File: src/rtl/dp_sequencer.sv
// dp_sequencer
// Multi-cycle controller that runs one ARM data-processing instruction using
// an external combinational ALU and a single-read-port register file.
// Sequence: IDLE -> COND -> RD_RN -> RD_RM -> EXEC -> WB -> DONE -> IDLE.
// Every output is registered, so each output becomes visible one cycle after
// the state that computes it. Counting the accept edge as cycle 0: write
// strobes appear in cycle 5 and done in cycle 6. A failed condition or an
// undefined encoding raises done in cycle 2.
//
// Ports
//   clk, rst                 clock (rising edge), async active-high reset
//   start, instr, cpsr_flags request, instruction word, {N,Z,C,V}; sampled in IDLE
//   busy, done               busy from accept through done; one-cycle done pulse
//   rf_raddr / rf_rdata      register file read port (data one cycle after address)
//   rf_we, rf_waddr, rf_wdata register write port
//   alu_opcode, alu_a, alu_b, alu_flags / alu_out, alu_nzcv   ALU interface
//   flags_we, flags_out      CPSR NZCV write
//   pc_write                 asserted together with rf_we when Rd == r15
//   undef                    one-cycle pulse for an unsupported encoding
module dp_sequencer #(
  parameter int RF_AW = 4,
  parameter int DW    = 32
) (
  input  logic             clk,
  input  logic             rst,
  input  logic             start,
  input  logic [31:0]      instr,
  input  logic [3:0]       cpsr_flags,
  output logic             busy,
  output logic             done,
  output logic [RF_AW-1:0] rf_raddr,
  input  logic [DW-1:0]    rf_rdata,
  output logic             rf_we,
  output logic [RF_AW-1:0] rf_waddr,
  output logic [DW-1:0]    rf_wdata,
  output logic [3:0]       alu_opcode,
  output logic [DW-1:0]    alu_a,
  output logic [DW-1:0]    alu_b,
  output logic [3:0]       alu_flags,
  input  logic [DW-1:0]    alu_out,
  input  logic [3:0]       alu_nzcv,
  output logic             flags_we,
  output logic [3:0]       flags_out,
  output logic             pc_write,
  output logic             undef
);

  typedef enum logic [2:0] {
    S_IDLE, S_COND, S_RD_RN, S_RD_RM, S_EXEC, S_WB, S_DONE
  } state_t;

  state_t           state_q;
  logic [3:0]       cond_q;      // instr[31:28]
  logic [25:0]      ins_q;       // instr[25:0]; bits 27:26 are always 00
  logic [3:0]       cpsr_q;
  logic [DW-1:0]    op_a_q;
  logic             busy_q, done_q, rf_we_q, flags_we_q, pc_write_q, undef_q;
  logic [RF_AW-1:0] rf_raddr_q, rf_waddr_q;
  logic [DW-1:0]    rf_wdata_q, alu_a_q, alu_b_q;
  logic [3:0]       alu_opcode_q, alu_flags_q, flags_out_q;

  // Field decode of the latched instruction
  logic       i_bit, s_bit;
  logic [3:0] opcode, rn, rd, rot, rm;
  logic [7:0] imm8;
  assign i_bit  = ins_q[25];
  assign opcode = ins_q[24:21];
  assign s_bit  = ins_q[20];
  assign rn     = ins_q[19:16];
  assign rd     = ins_q[15:12];
  assign rot    = ins_q[11:8];
  assign imm8   = ins_q[7:0];
  assign rm     = ins_q[3:0];

  // Immediate operand: imm8 rotated right by 2*rot. A shift by 32 yields 0,
  // so rot == 0 correctly leaves the value unrotated.
  logic [4:0]  rot_amt;
  logic [31:0] imm32, rot_imm;
  assign rot_amt = {rot, 1'b0};
  assign imm32   = {24'd0, imm8};
  assign rot_imm = (imm32 >> rot_amt) | (imm32 << (6'd32 - {1'b0, rot_amt}));

  // Condition evaluation against the latched flags
  logic n_f, z_f, c_f, v_f, cond_pass;
  assign {n_f, z_f, c_f, v_f} = cpsr_q;

  always_comb begin
    cond_pass = 1'b0;
    case (cond_q)
      4'h0: cond_pass = z_f;
      4'h1: cond_pass = !z_f;
      4'h2: cond_pass = c_f;
      4'h3: cond_pass = !c_f;
      4'h4: cond_pass = n_f;
      4'h5: cond_pass = !n_f;
      4'h6: cond_pass = v_f;
      4'h7: cond_pass = !v_f;
      4'h8: cond_pass = c_f && !z_f;
      4'h9: cond_pass = !c_f || z_f;
      4'hA: cond_pass = (n_f == v_f);
      4'hB: cond_pass = (n_f != v_f);
      4'hC: cond_pass = !z_f && (n_f == v_f);
      4'hD: cond_pass = z_f || (n_f != v_f);
      4'hE: cond_pass = 1'b1;
      default: cond_pass = 1'b0;   // 1111: never
    endcase
  end

  // Logical ops take C from the shifter when the immediate is really rotated.
  logic is_logical, c_from_shifter, wb_en, new_c;
  assign is_logical     = (opcode inside {4'h0, 4'h1, 4'h8, 4'h9, 4'hC, 4'hD, 4'hE, 4'hF});
  assign c_from_shifter = is_logical && i_bit && (rot != 4'd0);
  assign new_c          = c_from_shifter ? rot_imm[31] : alu_nzcv[1];
  assign wb_en          = (opcode[3:2] != 2'b10);   // TST/TEQ/CMP/CMN only set flags

  // NOTE: all state and registered outputs use non-blocking assignments so
  // every branch below sees the values from before this clock edge.
  always_ff @(posedge clk or posedge rst) begin
    if (rst) begin
      state_q      <= S_IDLE;
      cond_q       <= '0;
      ins_q        <= '0;
      cpsr_q       <= '0;
      op_a_q       <= '0;
      busy_q       <= 1'b0;
      done_q       <= 1'b0;
      rf_we_q      <= 1'b0;
      flags_we_q   <= 1'b0;
      pc_write_q   <= 1'b0;
      undef_q      <= 1'b0;
      rf_raddr_q   <= '0;
      rf_waddr_q   <= '0;
      rf_wdata_q   <= '0;
      alu_a_q      <= '0;
      alu_b_q      <= '0;
      alu_opcode_q <= '0;
      alu_flags_q  <= '0;
      flags_out_q  <= '0;
    end else begin
      // Pulse outputs drop back to zero unless a state raises them.
      done_q     <= 1'b0;
      rf_we_q    <= 1'b0;
      flags_we_q <= 1'b0;
      pc_write_q <= 1'b0;
      undef_q    <= 1'b0;
      case (state_q)
        S_IDLE: begin
          busy_q <= start;
          if (start) begin
            cond_q  <= instr[31:28];
            ins_q   <= instr[25:0];
            cpsr_q  <= cpsr_flags;
            state_q <= S_COND;
          end
        end
        S_COND: begin
          if (!cond_pass) begin
            state_q <= S_DONE;
          end else if (!i_bit && (ins_q[11:4] != 8'd0)) begin
            undef_q <= 1'b1;           // shifted-register operand not supported
            state_q <= S_DONE;
          end else begin
            rf_raddr_q <= RF_AW'(rn);
            state_q    <= S_RD_RN;
          end
        end
        S_RD_RN: begin
          // Rm address goes out while the Rn data is on its way back.
          if (!i_bit) rf_raddr_q <= RF_AW'(rm);
          state_q <= S_RD_RM;
        end
        S_RD_RM: begin
          op_a_q  <= rf_rdata;
          state_q <= S_EXEC;
        end
        S_EXEC: begin
          alu_a_q      <= op_a_q;
          alu_b_q      <= i_bit ? DW'(rot_imm) : rf_rdata;
          alu_opcode_q <= opcode;
          alu_flags_q  <= cpsr_q;
          state_q      <= S_WB;
        end
        S_WB: begin
          // The ALU settles on the operands registered in EXEC during this
          // cycle; its result is captured straight into the write registers.
          rf_we_q     <= wb_en;
          rf_waddr_q  <= RF_AW'(rd);
          rf_wdata_q  <= alu_out;
          pc_write_q  <= wb_en && (rd == 4'd15);
          flags_we_q  <= s_bit;
          flags_out_q <= {alu_nzcv[3:2], new_c, alu_nzcv[0]};
          state_q     <= S_DONE;
        end
        S_DONE: begin
          done_q  <= 1'b1;
          busy_q  <= 1'b1;
          state_q <= S_IDLE;
        end
        default: state_q <= S_IDLE;
      endcase
    end
  end

  assign busy       = busy_q;
  assign done       = done_q;
  assign rf_raddr   = rf_raddr_q;
  assign rf_we      = rf_we_q;
  assign rf_waddr   = rf_waddr_q;
  assign rf_wdata   = rf_wdata_q;
  assign alu_opcode = alu_opcode_q;
  assign alu_a      = alu_a_q;
  assign alu_b      = alu_b_q;
  assign alu_flags  = alu_flags_q;
  assign flags_we   = flags_we_q;
  assign flags_out  = flags_out_q;
  assign pc_write   = pc_write_q;
  assign undef      = undef_q;

endmodule

File: config.mk
export PLATFORM = ihp-sg13g2
export DESIGN_NAME = dp_sequencer
export DESIGN_NICKNAME = d
export VERILOG_FILES = /design/src/rtl/dp_sequencer.sv
export SDC_FILE = /design/constraint.sdc
export NUM_CORES = 1
export LEC_CHECK = 0
export ABC_AREA = 1
export BUFFER_PORTS_ARGS = -buffer_cell sg13g2_buf_1
export CORE_MARGIN = 20
export CORE_UTILIZATION = 54
export CTS_CLUSTER_SIZE = 6
export DETAILED_ROUTE_END_ITERATION = 10
export HOLD_SLACK_MARGIN = 0.03
export PLACE_DENSITY = 0.83
export SYNTH_ARGS = -nofsm -noshare
export SYNTH_HDL_FRONTEND = slang
export SYNTH_SLANG_ARGS = --single-unit
export TNS_END_PERCENT = 20
File: constraint.sdc
create_clock -name clk -period 5.6 [get_ports clk]
set_input_delay 1.12 -clock clk [delete_from_list [all_inputs] [get_ports clk]]
set_output_delay 1.12 -clock clk [all_outputs]
set_load 0.01 [all_outputs]
==> results.cfg <==
[sta]
hold_viol = 0
drv_slew = 0
rsz0062_at_grt = no
finalSetupTns_ns = 0
period_needed_ns = 2.41
max_slew_margin_pct = 81.4
finClkSkew_ns = 0.0158
drv_fanout = 1
setup_viol = 0
hold-worst-slack_ns = 0.285
fmax_ghz = 0.415
worst_pin_slew_ns = 0.465
fin_crit_sh_pct = 43.0

[global_routing]
antenna_found_initial = 0
grt_start_max_net_pins = 17
grt_overflow_total = 0
grt_pass1_wl_um = 47800
grt_usage_pct = 9.83
grt_pass1_vias = 6724

[power]
ir_drop_mv = 9.25
power.static_leakage_nw = 681
power.density_nw_per_um2 = 315

[detailed_routing]
drt_iter0_drc = 318
post_drt_wl_per_cell_um = 29.9
ant_nets = 0
dr.pass1.iters = 4
route.detailed.drc = 0
vias = 6467
post_drt_via_cell_ratio = 6.03
wirelength_um = 32100

[worst_setup_path]
crit_path_end_kind = asynchronous set/reset pin
worst_ep_arrival_time_ns = 2.59
r2r_slack_ns = 3.62
worstSetupPathType = input port to asynchronous set/reset pin
critPathBufInv = 8
cp-start-kind = input port
crit_family = buffers and inverters
crit_fanout = 8
path_common_cell = buf_1
crit_chain = buf_1 > inv_1 > buf_1 > buf_1 > buf_1 > buf_1 > buf_1 > buf_1
crit_required_ns = 5.79
crit_slowest_cell = buf_1
slowest_delay_ns = 0.25

[die]
die_w_um = 208
ios = 229
initial_core_util_pct = 55.9
rows = 43
die_area_sq_um = 43300
fp.coreArea_sq_um = 27300
die_y_um = 208
taps = 0

[synthesis]
synth_cells = 758
synth-seq-cells = 191
synth.largest_area_cell = dfrbpq_1
ys_seq_area_share_pct = 61.3
synth_warnings = 1
avgSynthCellArea_sq_um = 20.1
synthDistinctLibCells = 28
synth_nets = 865
synth_top_area_share_pct = 61.3
syn_area_sq_um = 15300
synth_area_leaders = dfrbpq_1, mux2_1, nand2_1

[clock_tree]
postCtsHoldBufs = 0
cts_buffers = 49
insertion_delay_ns = 0.38
cts_num_sinks = 191
clk_pin_slew_ns = 0.03
cts_tree = done
htreeDepth = 5
cts_root_buf = buf_8
cts.repair.resized = 0
max-clock-path-buffers = 3
post-cts-setup-buffers = 0

[layout]
area_delta_synth_final_pct = 21.6
utilization_pct = 68.0
fill_cells = 1234
layout-drive-gt1-share_pct = 7.18
nNetsFinal = 1181
n_antenna_cell = 0

[status]
violations = max-fanout violations
outcome = complete, but fails checks

[place]
gp_congestion = 0.549
portBuffers = 226
dp_hpwl_um = 25500

[min_path]
hold_class = flip-flop to flip-flop

[run]
maxCapViolCount = 0
layout make-up:
type | instances | area (sq um) | share of cell area [%]
inverters | 65 | 377 | 2.03
clock inverters | 1 | 5.44 | 0.0293
flip-flops and latches | 191 | 9360 | 50.4
multi-input cells | 462 | 5110 | 27.5
clock buffers | 49 | 1500 | 8.10
repair buffers | 305 | 2210 | 11.9
report_power, final:
group	switching (mW)	internal, mW	total (mW)
sequential	0.239	2.75	2.99
combinational	0.895	0.709	1.60
clock	0.405	0.848	1.25
state kept, by name, indices dropped and copies added (netlist names), 4 cells and up:
| register | flops |
|---|---|
| alu_a | 32 |
| op_a_q | 32 |
| flags_out | 4 |
| cpsr_q | 4 |
| alu_b | 32 |
| ins_q | 26 |
| rf_raddr | 4 |
| rf_wdata | 32 |
| rf_waddr | 4 |
| cond_q | 4 |
| alu_flags | 4 |
| alu_opcode | 4 |
tightest hold or removal path, cell delays in order, from the launching register on:
cell and delay, ns:
dfrbpq_1 0.17, nand2_1 0.04, nand2_1 0.04
cells in the mapped netlist:
master	number
buf_16	2
a21o_1	2
nor2_2	5
a221oi_1	2
a21oi_1	53
nor2_1	61
nand2_1	78
o21ai_1	48
inv_4	3
buf_8	2
nand4_1	7
nor4_2	1
buf_2	13
inv_2	4
dfrbpq_1	191
nand2_2	14
nand3b_1	3
a22oi_1	26
nor2b_2	1
buf_1	22
mux2_1	113
buf_4	1
inv_1	58
xor2_1	1
nand3_1	25
nor3_1	11
nand2b_1	3
nor2b_1	8
per-layer routing:
layer / part of all wire (%) / routed length, um / vias up / global-route usage, %
Metal1: - / - / 3351 / -
Metal4: 3.1 / 1010 / 4 / 0.372
Metal3: 45 / 14600 / 162 / 15.7
Metal5: 0.081 / 26 / - / 0
Metal2: 51 / 16500 / 2950 / 24.2
path summary, 6_finish.rpt:
| check | cells after the start | to | start |
|---|---|---|---|
| max in group clk | 6 | ins_q[11] | start |
| min | 2 | rf_raddr[0] | rf_raddr[0] |
| min in group asynchronous | 2 | alu_opcode[1] | rst |
| min reg2reg | 2 | rf_raddr[0] | rf_raddr[0] |
| max reg2reg | 10 | alu_b[19] | state_q[2] |
| max | 8 | cond_q[2] | rst |
placed cells by master (no fill, tap or decap), drive strengths merged:
cell,instances
o21ai,48
buf,354
nor4,1
nand3b,3
nand2,92
xor2,1
inv,66
nor2b,9
nand2b,3
a21oi,53
mux2,113
nand4,7
a221oi,2
dfrbpq,191
nor3,11
a22oi,26
nand3,25
nor2,66
a21o,2
per-stage QoR:
stage          worst slack (ns)  power [mW]  instance area [sq um]  instances
2_1_floorplan              1.03        4.09                  15300        758
3_3_place_gp               2.85        4.54                  17100       1023
3_5_place_dp               2.81        4.60                  17100       1023
4_1_cts                    3.19        5.88                  18600       1073
5_1_grt                    3.03        6.15                  18600       1073
6_report                   3.19        5.85                  18600       1073
cell families (layout without fill, tap and decap cells):
| group | Yosys count | after routing | share of synthesized area, % |
|---|---|---|---|
| buffers and inverters | 105 | 420 | 5.29 |
| DFF | 191 | 191 | 61.3 |
| and+or+nand+nor | 217 | 217 | 11.7 |
| AOI/OAI and AO/OA | 131 | 131 | 8.20 |
| xor gates and xnor gates | 1 | 1 | 0.0950 |
| muxes | 113 | 113 | 13.4 |
Note: power is estimated with default switching activity, not from simulation.
